==> config.mk <==
export PLATFORM = asap7
export DESIGN_NAME = mem_access_flat
export DESIGN_NICKNAME = d
export VERILOG_FILES = /design/src/rtl/qu_common.sv /design/src/rtl/mem_access_if.sv /design/src/rtl/ldst_align.sv /design/src/rtl/mem_access.sv /design/src/flat_wrapper.sv
export SDC_FILE = /design/constraint.sdc
export NUM_CORES = 1
export LEC_CHECK = 0
export ABC_AREA = 1
export BUFFER_PORTS_ARGS = -buffer_cell BUFx4_ASAP7_75t_R
export CORE_MARGIN = 3
export CORE_UTILIZATION = 45
export CORNER = BC
export CTS_CLUSTER_DIAMETER = 30
export DETAILED_ROUTE_END_ITERATION = 10
export HOLD_SLACK_MARGIN = 15.0
export PLACE_DENSITY = 0.74
export SLEW_MARGIN = 20
export SYNTH_ARGS = -nofsm -noshare
export SYNTH_HDL_FRONTEND = slang
export SYNTH_SLANG_ARGS = --single-unit
export TNS_END_PERCENT = 100
==> constraint.sdc <==
# times in ps, capacitances in fF
create_clock -name clk -period 267 [get_ports clk]
set_input_delay 40.05 -clock clk [delete_from_list [all_inputs] [get_ports clk]]
set_output_delay 40.05 -clock clk [all_outputs]
set_load 1 [all_outputs]
==> src/rtl/qu_common.sv <==
// ============================================================================
//  Module   : qu_common (package)
//  Purpose  : Shared types and constants for the memory-access stage:
//             reservation-station cell layout, FSM state encoding,
//             exception codes and RISC-V load/store funct3 encodings.
//  Ports    : n/a (package)
//  Revision : 1.0 - initial release
// ============================================================================
`default_nettype none

package qu_common;

  typedef enum logic [1:0] {
    OPT_ALU    = 2'd0,
    OPT_LOAD   = 2'd1,
    OPT_STORE  = 2'd2,
    OPT_BRANCH = 2'd3
  } optype_t;

  typedef struct packed {
    optype_t    optype;
    logic [2:0] funct3;
  } op_t;

  typedef struct packed {
    logic        busy;
    op_t         op;
    logic [31:0] vj;
    logic [31:0] vk;
    logic [3:0]  dest;
  } res_st_cell_t;

  typedef enum logic [2:0] {
    ST_IDLE  = 3'd0,
    ST_REQ   = 3'd1,
    ST_WAIT  = 3'd2,
    ST_DRAIN = 3'd3,
    ST_DONE  = 3'd4
  } mem_state_t;

  typedef enum logic [1:0] {
    EXC_NONE        = 2'b00,
    EXC_LD_MISALIGN = 2'b01,
    EXC_ST_MISALIGN = 2'b10,
    EXC_BUS_TIMEOUT = 2'b11
  } mem_exc_t;

  localparam logic [2:0] c_LB  = 3'b000;
  localparam logic [2:0] c_LH  = 3'b001;
  localparam logic [2:0] c_LW  = 3'b010;
  localparam logic [2:0] c_LBU = 3'b100;
  localparam logic [2:0] c_LHU = 3'b101;
  localparam logic [2:0] c_SB  = 3'b000;
  localparam logic [2:0] c_SH  = 3'b001;
  localparam logic [2:0] c_SW  = 3'b010;

endpackage

`default_nettype wire

==> src/rtl/mem_access_if.sv <==
// ============================================================================
//  Module   : mem_access_if (interface)
//  Purpose  : Bundles the execute-side input handshake, the data-memory
//             req/gnt/rvalid bus and the writeback output handshake.
//  Modports : slave  - the memory stage (mem_access)
//             master - the surrounding environment (execute, memory, WB)
//  Revision : 1.0 - initial release
// ============================================================================
`default_nettype none

interface mem_access_if;
  import qu_common::*;

  logic         in_valid;
  logic         in_ready;
  res_st_cell_t in_cell;
  logic [31:0]  in_addr;
  logic         flush;

  logic         dmem_req;
  logic         dmem_we;
  logic [31:0]  dmem_addr;
  logic [31:0]  dmem_wdata;
  logic [3:0]   dmem_be;
  logic         dmem_gnt;
  logic         dmem_rvalid;
  logic [31:0]  dmem_rdata;

  logic         out_valid;
  logic         out_ready;
  res_st_cell_t out_cell;
  logic [31:0]  out_value;
  logic [1:0]   out_exc;

  modport slave (
    input  in_valid, in_cell, in_addr, flush,
    input  dmem_gnt, dmem_rvalid, dmem_rdata, out_ready,
    output in_ready, dmem_req, dmem_we, dmem_addr, dmem_wdata, dmem_be,
    output out_valid, out_cell, out_value, out_exc
  );

  modport master (
    output in_valid, in_cell, in_addr, flush,
    output dmem_gnt, dmem_rvalid, dmem_rdata, out_ready,
    input  in_ready, dmem_req, dmem_we, dmem_addr, dmem_wdata, dmem_be,
    input  out_valid, out_cell, out_value, out_exc
  );

endinterface

`default_nettype wire

==> src/rtl/ldst_align.sv <==
// ============================================================================
//  Module   : ldst_align
//  Purpose  : Combinational lane formatting for loads and stores.
//  Ports    : i_addr_lo    - byte offset within the word
//             i_funct3     - load/store width/sign encoding
//             i_is_store   - 1 = store formatting, 0 = load formatting
//             i_store_data - raw store data (vk)
//             i_rdata      - raw load word from memory
//             o_be/o_wdata - byte enables / lane-replicated store data
//             o_load_value - extended load result
//             o_misaligned - access crosses its natural alignment
//  Revision : 1.0 - initial release
// ============================================================================
`default_nettype none

module ldst_align
  import qu_common::*;
(
  input  wire logic [1:0]  i_addr_lo,
  input  wire logic [2:0]  i_funct3,
  input  wire logic        i_is_store,
  input  wire logic [31:0] i_store_data,
  input  wire logic [31:0] i_rdata,
  output logic      [3:0]  o_be,
  output logic      [31:0] o_wdata,
  output logic      [31:0] o_load_value,
  output logic             o_misaligned
);

  logic [7:0]  w_byte;
  logic [15:0] w_half;

  assign w_byte = i_rdata[8*i_addr_lo +: 8];
  assign w_half = i_addr_lo[1] ? i_rdata[31:16] : i_rdata[15:0];

  always_comb begin
    o_be         = 4'b1111;
    o_wdata      = 32'h0;
    o_load_value = i_rdata;
    o_misaligned = 1'b0;
    if (i_is_store) begin
      case (i_funct3)
        c_SB: begin
          o_be    = 4'b0001 << i_addr_lo;
          o_wdata = {4{i_store_data[7:0]}};
        end
        c_SH: begin
          o_be         = i_addr_lo[1] ? 4'b1100 : 4'b0011;
          o_wdata      = {2{i_store_data[15:0]}};
          o_misaligned = i_addr_lo[0];
        end
        default: begin
          o_wdata      = i_store_data;
          o_misaligned = |i_addr_lo;
        end
      endcase
    end else begin
      // funct3[2] selects zero extension for the byte/half variants.
      case (i_funct3)
        c_LB, c_LBU: begin
          o_load_value = i_funct3[2] ? {24'h0, w_byte} : {{24{w_byte[7]}}, w_byte};
        end
        c_LH, c_LHU: begin
          o_load_value = i_funct3[2] ? {16'h0, w_half} : {{16{w_half[15]}}, w_half};
          o_misaligned = i_addr_lo[0];
        end
        default: begin
          o_misaligned = |i_addr_lo;
        end
      endcase
    end
  end

endmodule

`default_nettype wire

==> src/rtl/mem_access.sv <==
// ============================================================================
//  Module   : mem_access
//  Purpose  : Memory stage after execute. Runs one data-memory transaction
//             at a time over a req/gnt/rvalid bus and hands the result cell,
//             value and exception code to writeback.
//  Ports    : clk   - clock
//             rst_n - asynchronous active-low reset
//             bus   - mem_access_if.slave (input handshake, dmem bus,
//                     output handshake, flush)
//  Params   : XLEN (32 only), BUS_TIMEOUT (>=1 cycles of REQ without grant)
//  Revision : 1.0 - initial release
// ============================================================================
`default_nettype none

module mem_access
  import qu_common::*;
#(
  parameter int XLEN        = 32,
  parameter int BUS_TIMEOUT = 256
) (
  input wire logic     clk,
  input wire logic     rst_n,
  mem_access_if.slave  bus
);

  localparam int                 c_CNT_W    = (BUS_TIMEOUT > 1) ? $clog2(BUS_TIMEOUT) : 1;
  localparam logic [c_CNT_W-1:0] c_CNT_LAST = c_CNT_W'(BUS_TIMEOUT - 1);

  mem_state_t         r_state;
  res_st_cell_t       r_cell;
  logic [1:0]         r_addr_lo;
  logic               r_req;
  logic               r_we;
  logic [XLEN-1:0]    r_daddr;
  logic [XLEN-1:0]    r_wdata;
  logic [3:0]         r_be;
  logic               r_out_valid;
  logic [XLEN-1:0]    r_out_value;
  mem_exc_t           r_out_exc;
  logic [c_CNT_W-1:0] r_cnt;

  logic               w_in_ready;
  logic               w_in_store;
  logic               w_cur_store;
  logic               w_idle;
  logic [1:0]         w_addr_lo;
  logic [2:0]         w_funct3;
  logic               w_is_store;
  logic [3:0]         w_be;
  logic [31:0]        w_wdata;
  logic [31:0]        w_load_value;
  logic               w_misaligned;

  assign w_idle      = (r_state == ST_IDLE);
  assign w_in_ready  = w_idle && !bus.flush;
  assign w_in_store  = (bus.in_cell.op.optype == OPT_STORE);
  assign w_cur_store = (r_cell.op.optype == OPT_STORE);

  // One formatter serves both phases: the incoming op while idle (store
  // lanes, misalignment) and the captured op afterwards (load extension).
  assign w_addr_lo  = w_idle ? bus.in_addr[1:0]      : r_addr_lo;
  assign w_funct3   = w_idle ? bus.in_cell.op.funct3 : r_cell.op.funct3;
  assign w_is_store = w_idle ? w_in_store            : w_cur_store;

  ldst_align u_ldst_align (
    .i_addr_lo    (w_addr_lo),
    .i_funct3     (w_funct3),
    .i_is_store   (w_is_store),
    .i_store_data (bus.in_cell.vk),
    .i_rdata      (bus.dmem_rdata),
    .o_be         (w_be),
    .o_wdata      (w_wdata),
    .o_load_value (w_load_value),
    .o_misaligned (w_misaligned)
  );

  always_ff @(posedge clk or negedge rst_n) begin
    if (!rst_n) begin
      r_state     <= ST_IDLE;
      r_cell      <= '0;
      r_addr_lo   <= 2'b00;
      r_req       <= 1'b0;
      r_we        <= 1'b0;
      r_daddr     <= '0;
      r_wdata     <= '0;
      r_be        <= 4'b0000;
      r_out_valid <= 1'b0;
      r_out_value <= '0;
      r_out_exc   <= EXC_NONE;
      r_cnt       <= '0;
    end else begin
      case (r_state)
        ST_IDLE: begin
          if (bus.in_valid && w_in_ready) begin
            r_cell      <= bus.in_cell;
            r_addr_lo   <= bus.in_addr[1:0];
            r_out_value <= '0;
            if (w_misaligned) begin
              r_out_exc   <= w_in_store ? EXC_ST_MISALIGN : EXC_LD_MISALIGN;
              r_out_valid <= 1'b1;
              r_state     <= ST_DONE;
            end else begin
              r_out_exc <= EXC_NONE;
              r_req     <= 1'b1;
              r_we      <= w_in_store;
              r_daddr   <= {bus.in_addr[XLEN-1:2], 2'b00};
              r_be      <= w_be;
              r_wdata   <= w_wdata;
              r_state   <= ST_REQ;
            end
          end
        end

        ST_REQ: begin
          if (bus.dmem_gnt) begin
            // A granted store is committed even if flushed in the same cycle.
            r_req <= 1'b0;
            r_cnt <= '0;
            if (bus.flush) begin
              r_state <= r_we ? ST_IDLE : ST_DRAIN;
            end else if (r_we) begin
              r_out_valid <= 1'b1;
              r_state     <= ST_DONE;
            end else begin
              r_state <= ST_WAIT;
            end
          end else if (bus.flush) begin
            r_req   <= 1'b0;
            r_cnt   <= '0;
            r_state <= ST_IDLE;
          end else if (r_cnt == c_CNT_LAST) begin
            r_req       <= 1'b0;
            r_cnt       <= '0;
            r_out_exc   <= EXC_BUS_TIMEOUT;
            r_out_valid <= 1'b1;
            r_state     <= ST_DONE;
          end else begin
            r_cnt <= r_cnt + 1'b1;
          end
        end

        ST_WAIT: begin
          if (bus.dmem_rvalid) begin
            if (bus.flush) begin
              r_state <= ST_IDLE;
            end else begin
              r_out_value <= w_load_value;
              r_out_valid <= 1'b1;
              r_state     <= ST_DONE;
            end
          end else if (bus.flush) begin
            r_state <= ST_DRAIN;
          end
        end

        ST_DRAIN: begin
          if (bus.dmem_rvalid) begin
            r_state <= ST_IDLE;
          end
        end

        ST_DONE: begin
          if (bus.flush || bus.out_ready) begin
            r_out_valid <= 1'b0;
            r_state     <= ST_IDLE;
          end
        end

        default: begin
          r_state <= ST_IDLE;
        end
      endcase
    end
  end

  assign bus.in_ready   = w_in_ready;
  assign bus.dmem_req   = r_req;
  assign bus.dmem_we    = r_we;
  assign bus.dmem_addr  = r_daddr;
  assign bus.dmem_wdata = r_wdata;
  assign bus.dmem_be    = r_be;
  assign bus.out_valid  = r_out_valid;
  assign bus.out_cell   = r_cell;
  assign bus.out_value  = r_out_value;
  assign bus.out_exc    = r_out_exc;

endmodule

`default_nettype wire

==> src/flat_wrapper.sv <==
// flat-port wrapper written by rule: the top's interface ports become plain ports
module mem_access_flat import qu_common::*;
#(
  parameter int XLEN        = 32,
  parameter int BUS_TIMEOUT = 256
)
  (clk, rst_n, bus_in_valid, bus_in_cell, bus_in_addr, bus_flush, bus_dmem_gnt, bus_dmem_rvalid, bus_dmem_rdata, bus_out_ready, bus_in_ready, bus_dmem_req, bus_dmem_we, bus_dmem_addr, bus_dmem_wdata, bus_dmem_be, bus_out_valid, bus_out_cell, bus_out_value, bus_out_exc);
  mem_access_if bus_i ();
  input wire logic clk;
  input wire logic rst_n;
  input wire logic [$bits(bus_i.in_valid)-1:0] bus_in_valid;
  input wire logic [$bits(bus_i.in_cell)-1:0] bus_in_cell;
  input wire logic [$bits(bus_i.in_addr)-1:0] bus_in_addr;
  input wire logic [$bits(bus_i.flush)-1:0] bus_flush;
  input wire logic [$bits(bus_i.dmem_gnt)-1:0] bus_dmem_gnt;
  input wire logic [$bits(bus_i.dmem_rvalid)-1:0] bus_dmem_rvalid;
  input wire logic [$bits(bus_i.dmem_rdata)-1:0] bus_dmem_rdata;
  input wire logic [$bits(bus_i.out_ready)-1:0] bus_out_ready;
  output wire logic [$bits(bus_i.in_ready)-1:0] bus_in_ready;
  output wire logic [$bits(bus_i.dmem_req)-1:0] bus_dmem_req;
  output wire logic [$bits(bus_i.dmem_we)-1:0] bus_dmem_we;
  output wire logic [$bits(bus_i.dmem_addr)-1:0] bus_dmem_addr;
  output wire logic [$bits(bus_i.dmem_wdata)-1:0] bus_dmem_wdata;
  output wire logic [$bits(bus_i.dmem_be)-1:0] bus_dmem_be;
  output wire logic [$bits(bus_i.out_valid)-1:0] bus_out_valid;
  output wire logic [$bits(bus_i.out_cell)-1:0] bus_out_cell;
  output wire logic [$bits(bus_i.out_value)-1:0] bus_out_value;
  output wire logic [$bits(bus_i.out_exc)-1:0] bus_out_exc;
  assign bus_i.in_valid = bus_in_valid;
  assign bus_i.in_cell = bus_in_cell;
  assign bus_i.in_addr = bus_in_addr;
  assign bus_i.flush = bus_flush;
  assign bus_i.dmem_gnt = bus_dmem_gnt;
  assign bus_i.dmem_rvalid = bus_dmem_rvalid;
  assign bus_i.dmem_rdata = bus_dmem_rdata;
  assign bus_i.out_ready = bus_out_ready;
  assign bus_in_ready = bus_i.in_ready;
  assign bus_dmem_req = bus_i.dmem_req;
  assign bus_dmem_we = bus_i.dmem_we;
  assign bus_dmem_addr = bus_i.dmem_addr;
  assign bus_dmem_wdata = bus_i.dmem_wdata;
  assign bus_dmem_be = bus_i.dmem_be;
  assign bus_out_valid = bus_i.out_valid;
  assign bus_out_cell = bus_i.out_cell;
  assign bus_out_value = bus_i.out_value;
  assign bus_out_exc = bus_i.out_exc;
  mem_access #(.XLEN(XLEN), .BUS_TIMEOUT(BUS_TIMEOUT)) u_core (.clk(clk), .rst_n(rst_n), .bus(bus_i));
endmodule
Word level (Yosys, flattened, before mapping)
Index checks and enable logic that the tools add are counted.
{ "totals": {"register_bits": 190, "in_bits": 145, "output_inout_bits": 180, "elab_cells": 125} }
{ "op_classes": {"addsub": 1, "n_eq_ne": 24, "shift": 2, "mux": 61, "n_bitwise": 1, "reduce_logical": 19} }
{ "op_table": {"columns": ["op", "count"], "rows": [
  ["$mux 32", 7],
  ["$pmux 32 s2", 3],
  ["$mux 3", 13],
  ["$shiftx 32x6->8", 1],
  ["$mux 8", 3],
  ["$mux 1", 17],
  ["$mux 16", 1],
  ["$mux 2", 8],
  ["$ne 2x2->1 const B", 8],
  ["$pmux 3 s5", 1],
  ["$reduce_and 5->1", 2],
  ["$eq 3x3->1 const B", 3],
  ["$reduce_and 9->1", 1],
  ["$add 8x1->8 const B", 1],
  ["$eq 8x8->1 const B", 1],
  ["$mux 4", 2],
  ["$pmux 4 s2", 1],
  ["$reduce_and 4->1", 2],
  ["$eq 3x1->1 const B", 2],
  ["$eq 3x2->1 const B", 2],
  ["$logic_not 3->1", 2],
  ["$ne 3x2->1 const B", 2],
  ["$pmux 1 s2", 3],
  ["$reduce_or 2->1", 3],
  ["15 further kinds", 19]
]} }

Longest topological paths before layout
Gate-level depths: netlist (run 1).
{ "logic_depth": {"ltp_word": 9, "mapped_depth": 13, "ltp_nobuf": 10} }

Cells and area by module
From an unflattened synthesis (run 1), not the netlist that was laid out.
{ "hier_totals": {"hier_cells": 1200, "hier_area_um2": 155.729} }
{ "modules_own_cells": {"columns": ["module", "n_inst", "cells_each", "area_each_um2", "seq_area_each_um2"], "rows": [
  ["mem_access", 1, 940, 130.491, 72.025],
  ["ldst_align", 1, 260, 25.238, 0.000]
]} }

Worst setup path after synthesis (run 1)
OpenSTA, ideal clock, no wires.
{ "synth_timing": {"kind": "reg2reg", "startpoint": "reg u_core.r_state[2]", "endpoint": "reg u_core.r_out_value[4], in the netlist u_core.bus.out_value[4]", "setup_ps": 15.1, "t_arrival_ps": 267.4, "t_required_ps": 251.9, "slack_ps": -15.5, "stages_incl_launch_ff": 12, "n_path_buf": 2, "synth_period_minus_slack_ps": 282.5, "path_cell_list": "DFFASRHQNx1 -> NAND2x2 -> NOR2x2 -> NAND2x1 -> OAI21x1 -> BUFx3 -> NOR2x1 -> INVx2 -> AO21x1 -> BUFx3 -> AO21x1 -> OAI21x1"} }
{ "synth_between": {"elab_chain_cells": 9, "elab_cells_between_ends": 27, "cone_classes": "7 x eq/ne; 1 x shift; 11 x mux; 8 x reduce/logical"} }
{ "synth_lines": {"columns": ["element", "line_no", "text"], "rows": [
  ["start: declaration", "mem_access.sv:29", "mem_state_t r_state;"],
  ["start signal: assignment", "mem_access.sv:120", "r_state <= r_we ? ST_IDLE : ST_DRAIN;"],
  ["$logic_not 3->1", "mem_access.sv:54, mem_access.sv:92", null],
  ["$mux 2 or $mux 3 (tied branches)", "mem_access.sv:61, mem_access.sv:62", null],
  ["$shiftx 32x6->8 (tied with other cells)", "ldst_align.sv:33", "assign w_byte = i_rdata[8*i_addr_lo +: 8];"],
  ["$mux 32 (tied with other cells)", "ldst_align.sv:61", "o_load_value = i_funct3[2] ? {24'h0, w_byte} : {{24{w_byte[7]}}, w_byte};"],
  ["$pmux 32 s2", "ldst_align.sv:59", "case (i_funct3)"],
  ["$mux 32", "ldst_align.sv:41", "if (i_is_store) begin"],
  ["$mux 32", "mem_access.sv:144", "if (bus.flush) begin"],
  ["$mux 32", "mem_access.sv:143", "if (bus.dmem_rvalid) begin"],
  ["$pmux 32 s2", "mem_access.sv:92", "case (r_state)"],
  ["end signal: assignment", "mem_access.sv:147", "r_out_value <= w_load_value;"],
  ["end: declaration", "mem_access.sv:38", "logic [XLEN-1:0] r_out_value;"]
]} }
Parallel ways exist; a longest one is shown, timed or not. The select of a mux whose other input is x is not followed.
A chain may end at the register's enable or synchronous reset.

Worst setup path after layout (run 1)
{ "layout_timing": {"startpoint": "reg u_core.r_state[2]", "endpoint": "reg u_core.r_daddr[5], in the netlist u_core.bus.dmem_addr[5]"} }
{ "layout_between": {"elab_chain_cells": 8, "elab_cells_between_ends": 18, "cone_classes": "3 x eq/ne; 6 x mux; 1 x bitwise; 8 x reduce/logical"} }
{ "layout_lines": {"columns": ["element", "line_no", "text"], "rows": [
  ["$logic_not 3->1 *", "mem_access.sv:54, mem_access.sv:92", null],
  ["$mux 3", "mem_access.sv:62", "assign w_funct3 = w_idle ? bus.in_cell.op.funct3 : r_cell.op.funct3;"],
  ["$eq 3x1->1 (tied with other cells)", "ldst_align.sv:42, ldst_align.sv:59", null],
  ["$reduce_or 2->1", "ldst_align.sv:59", null],
  ["$pmux 1 s2", "ldst_align.sv:59", null],
  ["$mux 1", "ldst_align.sv:41", null],
  ["$not 1->1 (no line)", null, null],
  ["$reduce_and 3->1 (no line) *", null, null],
  ["end signal: assignment", "mem_access.sv:106", "r_daddr <= {bus.in_addr[XLEN-1:2], 2'b00};"],
  ["end: declaration", "mem_access.sv:34", "logic [XLEN-1:0] r_daddr;"]
]} }
Every way passes the cells marked *; elsewhere a longest branch is shown, timed or not.

==> results.cfg, run 1 <==
[global_route]
m3_usage_pct = 19.13
grt_max_degree = 51
grt_overflow = 0
first_global_vias = 12722
use_m2_pct = 20.34
grt_util_all_layers_pct = 10.04
grt.busiest_layer = M2
grtUsagem4_pct = 5.643
grt_pass1_wl_um = 7418

[yosys]
synthCells = 1143
ys_seq_area_share_pct = 47.58
synth.top_cell.area_share_pct = 47.58
synth_warnings = 1
yosysTopAreaCell = DFFASRHQNx1
synth-seq-cells = 190
synthDistinctLibCells = 30
mappedNetlistArea_um2 = 151.4
yosys_most_used_dff = DFFASRHQNx1
syn_avg_cell_area_um2 = 0.1324
netlist_top_cells_area = DFFASRHQNx1, OAI21x1, NOR2x1, AO21x1, NAND2x1
async_flop_share_pct = 100.0

[sta]
hold_violations = 0
finalCritPeriodShare_pct = 97.45
max-slew-margin-rel_pct = 52.30
setup_viol = 0
worst_pin_slew_ps = 152.6
slew_viol_final = 0
fmax_ghz = 3.843
fin_worst_skew_ps = 4.409
tns_ps = 0
period_minus_slack_ps = 260.2

[clocking]
clk_pin_slew_worst_paths_ps = 16
clock_latency_ps = 65
clock-sinks = 190
cts_tree = built
cts_buffers = 17
cts_max_level = 4
clockRootBuffer = BUFx4
clk_path_buf_depth = 2

[layout]
fin_nets = 2195
drive_gt1_share_pct = 41.54
diodes = 0
final_cells = 2197
area_growth_syn_to_layout_pct = 54.76

[floorplanning]
rows = 67
coreArea_um2 = 331.2
initial_core_util_pct = 45.71
fp.dieArea_um2 = 592.4
die_width_um = 24.34
fp.dieH_um = 24.34
io_pins = 325

[route]
viasPerCell = 6.255
via_count = 13743
firstDrtPassIters = 4
drt_iter0_markers = 264
drc_errors = 0
antenna_left = 0
drt_wl_total_um = 5016
wl_per_cell_um = 2.283

[min_path]
min_path_type = input port to flop

[setup_path]
critical_path_required_ps = 317
start_kind = flop
critical_path_class = flop to flop
crit_buf_inv = 5
crit_chain = BUFx3 -> NAND2x2 -> NOR2x2 -> BUFx3 -> OAI21x1 -> AOI21x1 -> INVx1 -> OAI21x1 -> NAND2x2 -> BUFx24 -> NOR2x2 -> BUFx2 -> AOI21x1
path_max_fanout = 17
slowest_delay_ps = 43
critPathArrivalTime_ps = 311
crit_family = buffers and inverters
crit_path_end_kind = flop
cp_slowest_cell = DFFASRHQNx1

[placed_design]
dpl.hpwl_um = 3624
port-buffer-count = 322
place.gp.congestion = 0.5875
dp.cells = 1773

[outcome]
status = finished, final reports clean

[power]
peakVddDrop_mv = 11.07
power.density_nw_per_um2 = 32790
leakagePower_uw = 0.1244

[flow_run]
maxCapViolCount = 0
==> worst register-to-register path, stage delays in order, from the launching register on <==
cell and delay (ps):
DFFASRHQNx1 43, BUFx3 18, NAND2x2 13, NOR2x2 15, BUFx3 18, OAI21x1 13
AOI21x1 12, INVx1 10, OAI21x1 12, NAND2x2 18, BUFx24 26, NOR2x2 21
BUFx2 15, AOI21x1 9
==> logic make-up (layout without fill, tap and decap cells) <==
| family | after synthesis | count (layout) | share of synthesized area [%] |
|---|---|---|---|
| AO/OA/AOI/OAI | 331 | 331 | 23.17 |
| AND/OR/NAND/NOR | 316 | 316 | 18.77 |
| buffers and inverters | 301 | 1031 | 10.11 |
| flip-flops | 190 | 190 | 47.58 |
| other | 2 | 192 | 0.05779 |
| XOR/XNOR | 2 | 2 | 0.2119 |
| adder cells (fa/ha/maj) | 1 | 1 | 0.08669 |
==> per-stage QoR <==
step	utilization [%]	power, uW	worst slack [ps]	cell area, um^2	hold slack, ps
6_report	70.74	7682	6.796	234.3	18.76
5_1_grt	70.74	7969	-0.8255	234.3	15.11
4_1_cts	69.49	7480	2.060	230.1	13.92
3_5_place_dp	59.43	6254	11.92	196.8	39.56
3_3_place_gp	59.43	6220	14.84	196.8	38.47
2_1_floorplan	-	4847	-7.834	160.1	23.15
==> final timing paths <==
check	start	to	slack, ps	cells after the start
worst min-delay path	bus_in_cell[26]	u_core.bus.dmem_wdata[22]	19	5
worst max register to register	u_core.r_state[2]	u_core.bus.dmem_addr[5]	7	13
min in group asynchronous	rst_n	u_core.bus.out_value[7]	25	4
worst max-delay path	u_core.r_state[2]	u_core.bus.dmem_addr[5]	7	13
worst min register to register	u_core.bus.dmem_req	u_core.bus.dmem_req	39	1
max in group asynchronous	rst_n	u_core.bus.out_cell[4]	179	4
==> report_power, final <==
part | switching, uW | leakage, uW | total [uW] | internal [uW]
combinational | 2500 | 0.0984 | 4780 | 2280
sequential | 303 | 0.0212 | 2000 | 1700
clock | 461 | 0.00478 | 906 | 445
total | 3260 | 0.124 | 7680 | 4420
==> layout make-up <==
cell class	instances	area [um^2]
Inverter	243	10.70
Tap cell	134	3.907
Tie cell	192	8.398
Sequential cell	190	72.03
Fill cell	1469	96.90
Multi-Input combinational cell	650	65.17
Timing Repair Buffer	756	67.36
Clock inverter	13	2.858
Clock buffer	19	3.835
==> what timing repair did <==
action,CTS,global route
hold buffers,362,2
pin swaps,0,8
gates cloned,0,1
setup buffers,2,25
endpoints found under the setup margin,1,40
resized for setup,1,31
hold endpoints to repair,221,2
==> registers in the layout (all words and copies together), names as in the netlist <==
signal / cells
u_core.bus.out_value: 32
u_core.bus.dmem_we: 1
u_core.bus.dmem_addr: 30
u_core.r_addr_lo: 2
u_core.bus.dmem_be: 4
u_core.r_cnt: 8
u_core.bus.dmem_wdata: 32
u_core.bus.dmem_req: 1
u_core.bus.out_valid: 1
u_core.bus.out_exc: 2
u_core.bus.out_cell: 74
u_core.r_state: 3
==> cell usage in the layout (no fill, tap or decap), drive strengths merged <==
| cell | instances |
|---|---|
| OR2 | 1 |
| OR4 | 3 |
| MAJ | 1 |
| OA21 | 8 |
| TIEHI | 190 |
| AO21 | 125 |
| AND3 | 19 |
| AO32 | 2 |
| AND2 | 27 |
| NAND3 | 2 |
| XOR2 | 1 |
| NOR2 | 133 |
| AOI21 | 63 |
| DFFASRHQN | 190 |
| BUF | 775 |
| TIELO | 2 |
| AOI211 | 2 |
| NAND2 | 128 |
| XNOR2 | 1 |
| OAI21 | 127 |
| OAI22 | 4 |
| NOR3 | 3 |
| CKINVDC | 7 |
| INV | 249 |
==> synth_stat cells, types with 3 or more instances <==
library cell,instances
NAND2x2,3
BUFx3,10
INVx2,5
NOR2x1,132
AOI21x1,63
OAI21x1,127
OA21x2,8
AO21x1,125
AND2x2,27
OR4x1,3
NAND2x1,125
DFFASRHQNx1,190
OAI22x1,4
BUFx2,44
AND3x1,19
INVx1,238
==> routing by layer <==
layer / wire (um) / vias to the layer above / share of wire (%)
M1: - / 5130 / -
M2: 1577 / 7335 / 31
M3: 2284 / 1065 / 46
M4: 805 / 213 / 16
M5: 348 / 0 / 6.9
M6: 0 / 0 / 0
M7: 0 / - / 0
(Power assumes the default switching activity.)
==> run 2: changes to the inputs <==
--- a/config.mk
+++ b/config.mk
@@ -5,7 +5,7 @@
 export SDC_FILE = /design/constraint.sdc
 export NUM_CORES = 1
 export LEC_CHECK = 0
-export ABC_AREA = 1
+export ABC_AREA = 0
 export BUFFER_PORTS_ARGS = -buffer_cell BUFx4_ASAP7_75t_R
 export CORE_MARGIN = 3
 export CORE_UTILIZATION = 45
==> run 2 against run 1 <==
First-iteration DRC count is 25% higher. Register-to-register slack got worse by 5 ps. Non-clock buffer count shrank 151. Critical path depth is 5 lower. Power decreased by 25%. Largest power group unchanged.
==> results.cfg, run 2 <==
[power]
pwr-share-clk_pct = 15.9
pwr-share-comb_pct = 55.2
peakVddDrop_mv = 9.688
power.density_nw_per_um2 = 27200
leakagePower_uw = 0.1133
p_seq_share_pct = 28.9
swShare_pct = 37.20
p_switching_uw = 2136
p_int_uw = 3607

[global_route]
first_global_vias = 12142
grt_overflow = 0
grt_max_degree = 43
grt_util_all_layers_pct = 10.17
grt_pass1_wl_um = 7199

[floorplanning]
rows = 65
initial_core_util_pct = 45.85
fp.dieH_um = 23.85
coreArea_um2 = 312.7
io_pins = 325
fp.dieArea_um2 = 568.8
die_width_um = 23.85

[layout]
drive_gt1_share_pct = 46.25
post-route-util_pct = 67.52
layout.cells.most_common = BUFx4
most-common-layout-cells = BUFx4, BUFx2, INVx1
largest_reg_flops = 74
diodes = 0
area_growth_syn_to_layout_pct = 47.25
fin_nets = 1933
final_cells = 1931

[yosys]
synth.top_cell.area_share_pct = 50.23
mappedNetlistArea_um2 = 143.4
async_flop_share_pct = 100.0
synth-seq-cells = 190
synthCells = 1049
syn_avg_cell_area_um2 = 0.1367
netlist_top_cells_area = DFFASRHQNx1, AO21x1, AND2x2, INVx1, AND3x1
yosysTopAreaCell = DFFASRHQNx1
ys_seq_area_share_pct = 50.23
synthDistinctLibCells = 34
synth_commonest_cells = AO21x1, INVx1, DFFASRHQNx1, AND2x2, BUFx2
synth_warnings = 1
yosys_most_used_dff = DFFASRHQNx1

[route]
drt_iter0_markers = 329
viasPerCell = 6.848
wl_per_cell_um = 2.562
firstDrtPassIters = 4
antenna_left = 0
drt_wl_total_um = 4948
drc_errors = 0
via_count = 13223

[clocking]
cts_tree = built
clk_pin_slew_worst_paths_ps = 18
clockRootBuffer = BUFx4
cts_buffers = 17
clock_latency_ps = 65
clock-sinks = 190
cts_max_level = 4
clk_path_buf_depth = 2

[sta]
fmax_ghz = 3.775
fin_worst_skew_ps = 5.305
setup_viol = 0
finalCritPeriodShare_pct = 99.22
hold_violations = 0
slew_viol_final = 0
worst_pin_slew_ps = 140.4
period_minus_slack_ps = 264.9
rsz0062_at_grt = true
max-slew-margin-rel_pct = 56.14

[setup_path]
path_max_fanout = 41
critical_path_class = flop to flop
start_kind = flop
critical_path_required_ps = 317
crit_path_end_kind = flop
critPathArrivalTime_ps = 315

[placed_design]
dp.cells = 1656
place.gp.congestion = 0.5866
dpl.hpwl_um = 3628
port-buffer-count = 322

[flow_run]
maxCapViolCount = 0

[min_path]
min_path_type = input port to flop

[outcome]
status = finished, final reports clean
run 2: cell types whose count changed after synthesis, moves of 33 or more:
cell / previous run / this run
AO21x1: 125 / 191
AND4x1: 0 / 33
AND3x1: 19 / 53
OAI21x1: 127 / 6
NOR2x1: 132 / 9
NAND2x1: 125 / 20
AND2x2: 27 / 108
AOI21x1: 63 / 8
INVx1: 238 / 191
run 2: final timing paths:
check                                       from                   endpoint  slack, ps  cells past startpoint
max                            u_core.r_state[0]  u_core.bus.dmem_wdata[26]          2                      8
min                              bus_in_cell[18]    u_core.bus.out_cell[18]         16                      4
max reg2reg                    u_core.r_state[0]  u_core.bus.dmem_wdata[26]          2                      8
min reg2reg                u_core.bus.dmem_be[1]      u_core.bus.dmem_be[1]         39                      1
max in group asynchronous                  rst_n   u_core.bus.dmem_addr[30]        162                      5
min in group asynchronous                  rst_n   u_core.bus.out_value[17]         18                      4
run 2: through the flow:
| step | hold WS (ps) | setup TNS, ps | instance area, um^2 | worst slack, ps | power, uW |
|---|---|---|---|---|---|
| 3_3_place_gp | 39.59 | 0 | 186.9 | 11.77 | 4705 |
| 2_1_floorplan | 23.15 | 0 | 151.7 | 29.76 | 3627 |
| 3_5_place_dp | 40.03 | 0 | 186.9 | 9.505 | 4726 |
| 5_1_grt | 15.08 | -0.6964 | 211.1 | -0.6964 | 5939 |
| 6_report | 16.28 | 0 | 211.1 | 2.093 | 5743 |
| 4_1_cts | 15.10 | 0 | 209.7 | 2.689 | 5706 |
run 2: layout make-up:
cell class | instances | area (um^2)
flip-flops and latches | 190 | 72.03
repair buffers | 605 | 55.21
multi-input cells | 591 | 57.04
clock buffers | 20 | 3.893
clock inverters | 12 | 2.435
fillers | 1533 | 101.6
tie cells | 192 | 8.398
well taps | 130 | 3.791
inverters | 191 | 8.354
run 2: per-layer routing:
metal  up-vias  routed length, um  track usage [%]
M1        4763                  -                -
M2        7076               1577            21.00
M3        1187               2218            19.17
M4         187                865            6.395
M5           6                287            3.510
M6           4                  0                0
M7           -                  0                0
run 2: cells by family (layout without fill, tap and decap cells):
logic type / Yosys count / in the layout / share of synthesized area (%)
other cells: 2 / 192 / 0.06101
simple gates: 275 / 275 / 17.39
compound gates: 316 / 316 / 22.25
flops: 190 / 190 / 50.23
buf+inv: 266 / 828 / 10.08
run 2: critical path, cell delays in order, from the launching register on:
cell         delay (ps)
DFFASRHQNx1          58
BUFx6f               25
AND4x1               17
AOI21x1              19
OR2x2                20
AO32x2               28
BUFx10               24
AND4x1               29
AO21x1               12
run 2: timing repair:
item                                   in CTS  in global routing
setup buffers                               0                  6
hold buffers                              226                 11
setup endpoints to repair                   0                 77
gates resized for setup                     0                  2
endpoints found under the hold margin     205                 11
run 2: power groups by stage:
stage | registers, uW | clock network, uW | logic, uW
2_1_floorplan | 1660 | 0 | 1960
3_3_place_gp | 1680 | 0 | 3020
3_5_place_dp | 1690 | 0 | 3040
4_1_cts | 1660 | 914 | 3130
5_1_grt | 1680 | 947 | 3310
6_report | 1660 | 911 | 3170
==> run 3: changes to the inputs <==
--- a/config.mk
+++ b/config.mk
@@ -8,12 +8,12 @@
 export ABC_AREA = 0
 export BUFFER_PORTS_ARGS = -buffer_cell BUFx4_ASAP7_75t_R
 export CORE_MARGIN = 3
-export CORE_UTILIZATION = 45
+export CORE_UTILIZATION = 48
 export CORNER = BC
 export CTS_CLUSTER_DIAMETER = 30
 export DETAILED_ROUTE_END_ITERATION = 10
 export HOLD_SLACK_MARGIN = 15.0
-export PLACE_DENSITY = 0.74
+export PLACE_DENSITY = 0.78
 export SLEW_MARGIN = 20
 export SYNTH_ARGS = -nofsm -noshare
 export SYNTH_HDL_FRONTEND = slang
==> run 3 against run 2 <==
Setup slack worse by 4.2 ps. Sequential power hardly changed. Clock-buffer cell count fell by 2. Design area is 0.44% higher. The run now ends with setup timing unresolved. First-iteration DRC count is 8.5% higher. Routed wire length fell by 0.26%. Die area down 4.7%. Via count is 1.4% higher. Critical path type unchanged. Fmax decreased by 1.5%. Final cell count increased by 0.21%. Critical path depth is the same. Clock skew shrank 0.26 ps.
==> results.cfg, run 3 (synthesis results as in run 2) <==
[layout]
n_fill_cell = 1378
most-common-layout-cells = BUFx4, BUFx2, INVx1, AO21x1
largest_reg_flops = 74
diodes = 0
layout.cells.most_common = BUFx4
drive_gt1_share_pct = 46.43
fin_nets = 1941
area_growth_syn_to_layout_pct = 47.90

[sta]
whs_ps = 16.74
rsz0062_at_grt = true
setup_viol = 1
max-slew-margin-rel_pct = 54.90
hold_violations = 0
period_minus_slack_ps = 269.1
layout_setup_ws_ps = -2.068
slew_viol_final = 0
finalCritPeriodShare_pct = 100.8
fmax_ghz = 3.717
fin_worst_skew_ps = 5.050
worst_pin_slew_ps = 144.3

[route]
wl_per_cell_um = 2.550
drc_errors = 0
viasPerCell = 6.927
drt_iter0_markers = 357
drt_wl_total_um = 4935
antenna_left = 0
firstDrtPassIters = 5
via_count = 13403

[clocking]
clock_latency_ps = 66
clk_pin_slew_worst_paths_ps = 16
clockRootBuffer = BUFx4
cts_max_level = 4
clk_path_buf_depth = 2
cts_buffers = 17
cts_tree = built
clock-sinks = 190

[setup_path]
critical_path_required_ps = 320
path_max_fanout = 30
critPathArrivalTime_ps = 322
crit_path_end_kind = flop
critical_path_class = flop to flop
start_kind = flop

[power]
pwr-share-comb_pct = 55.2
p_int_uw = 3582
swShare_pct = 37.47
pwr-share-clk_pct = 15.8
peakVddDrop_mv = 9.717
power.density_nw_per_um2 = 27010
leakagePower_uw = 0.1129
p_switching_uw = 2146
p_seq_share_pct = 29.1

[floorplanning]
coreArea_um2 = 293.0
rows = 63
die_width_um = 23.28
fp.dieH_um = 23.28
initial_core_util_pct = 48.94
fp.dieArea_um2 = 542.1
io_pins = 325

[global_route]
grt_pass1_wl_um = 7157
grt_overflow = 0
first_global_vias = 12055
grt_util_all_layers_pct = 10.59
grt_max_degree = 44

[placed_design]
dpl.hpwl_um = 3570
place.gp.congestion = 0.5777
pre_cts_slack_ps = 16.48
port-buffer-count = 322

[min_path]
min_path_type = input port to flop

[flow_run]
maxCapViolCount = 0

[outcome]
violations = setup timing
status = finished with violations
run 3: cell types whose count changed in the layout (fill, tap and decap cells not counted), sizes merged:
cell	change
BUF	+6
CKINVDC	+5
INV	-3
run 3: path summary, 6_finish.rpt:
kind / from / endpoint / slack, ps / cells past startpoint
hold reg to reg: u_core.bus.dmem_be[0] / u_core.bus.dmem_be[0] / 39 / 1
max in group asynchronous: rst_n / u_core.bus.out_value[13] / 167 / 5
setup / recovery: u_core.r_state[2] / u_core.bus.out_exc[1] / -2 / 8
hold / removal: bus_in_cell[34] / u_core.bus.out_cell[34] / 17 / 4
min in group asynchronous: rst_n / u_core.bus.dmem_addr[30] / 23 / 4
setup reg to reg: u_core.r_state[2] / u_core.bus.out_exc[1] / -2 / 8
run 3: worst max-delay path, stage by stage (launching register included):
cell and delay [ps]:
DFFASRHQNx1 62, AND3x2 28, OR3x1 25, AO221x1 22, AO32x2 32, BUFx6f 21, OR4x1 30, BUFx2 15
NAND2x1 8
run 3: area by class of cell:
type / instances / area [um^2] / share of cell area [%]
Tie cell: 192 / 8.398 / 3.960
Multi-Input combinational cell: 591 / 56.92 / 26.84
Clock buffer: 18 / 3.601 / 1.698
Inverter: 191 / 8.354 / 3.939
Tap cell: 126 / 3.674 / 1.732
Sequential cell: 190 / 72.03 / 33.96
Timing Repair Buffer: 613 / 55.45 / 26.14
Clock inverter: 14 / 3.660 / 1.726
run 3: per-stage QoR:
stage	TNS [ps]	std cells	util [%]	instance area (um^2)	total power, uW
4_1_cts	0	1918	71.90	210.7	5698
2_1_floorplan	0	1239	-	151.7	3627
5_1_grt	-7.878	1935	72.38	212.1	5922
6_report	-2.068	1935	72.38	212.1	5728
3_5_place_dp	0	1651	63.58	186.3	4703
3_3_place_gp	0	1651	63.58	186.3	4680
run 3: what timing repair did:
action,4_1_cts,5_1_grt
hold endpoints to repair,201,14
setup endpoints to repair,0,4
hold buffers,235,14
setup buffers,0,3
gates resized for setup,0,1
run 3: power by group through the flow:
| stage | clock network, uW | logic (uW) | registers [uW] |
|---|---|---|---|
| after floorplan | 0 | 1960 | 1660 |
| after global placement | 0 | 3000 | 1680 |
| after detailed placement | 0 | 3020 | 1690 |
| after CTS | 910 | 3120 | 1660 |
| after global routing | 942 | 3300 | 1680 |
| final | 903 | 3160 | 1670 |
run 3: routing by layer:
layer	wire length [um]	up-vias	global-route usage [%]
M1	-	4779	-
M2	1513	7127	21.64
M3	2262	1291	20.24
M4	889	202	6.903
M5	269	4	3.346
M6	0	0	0
M7	0	-	0
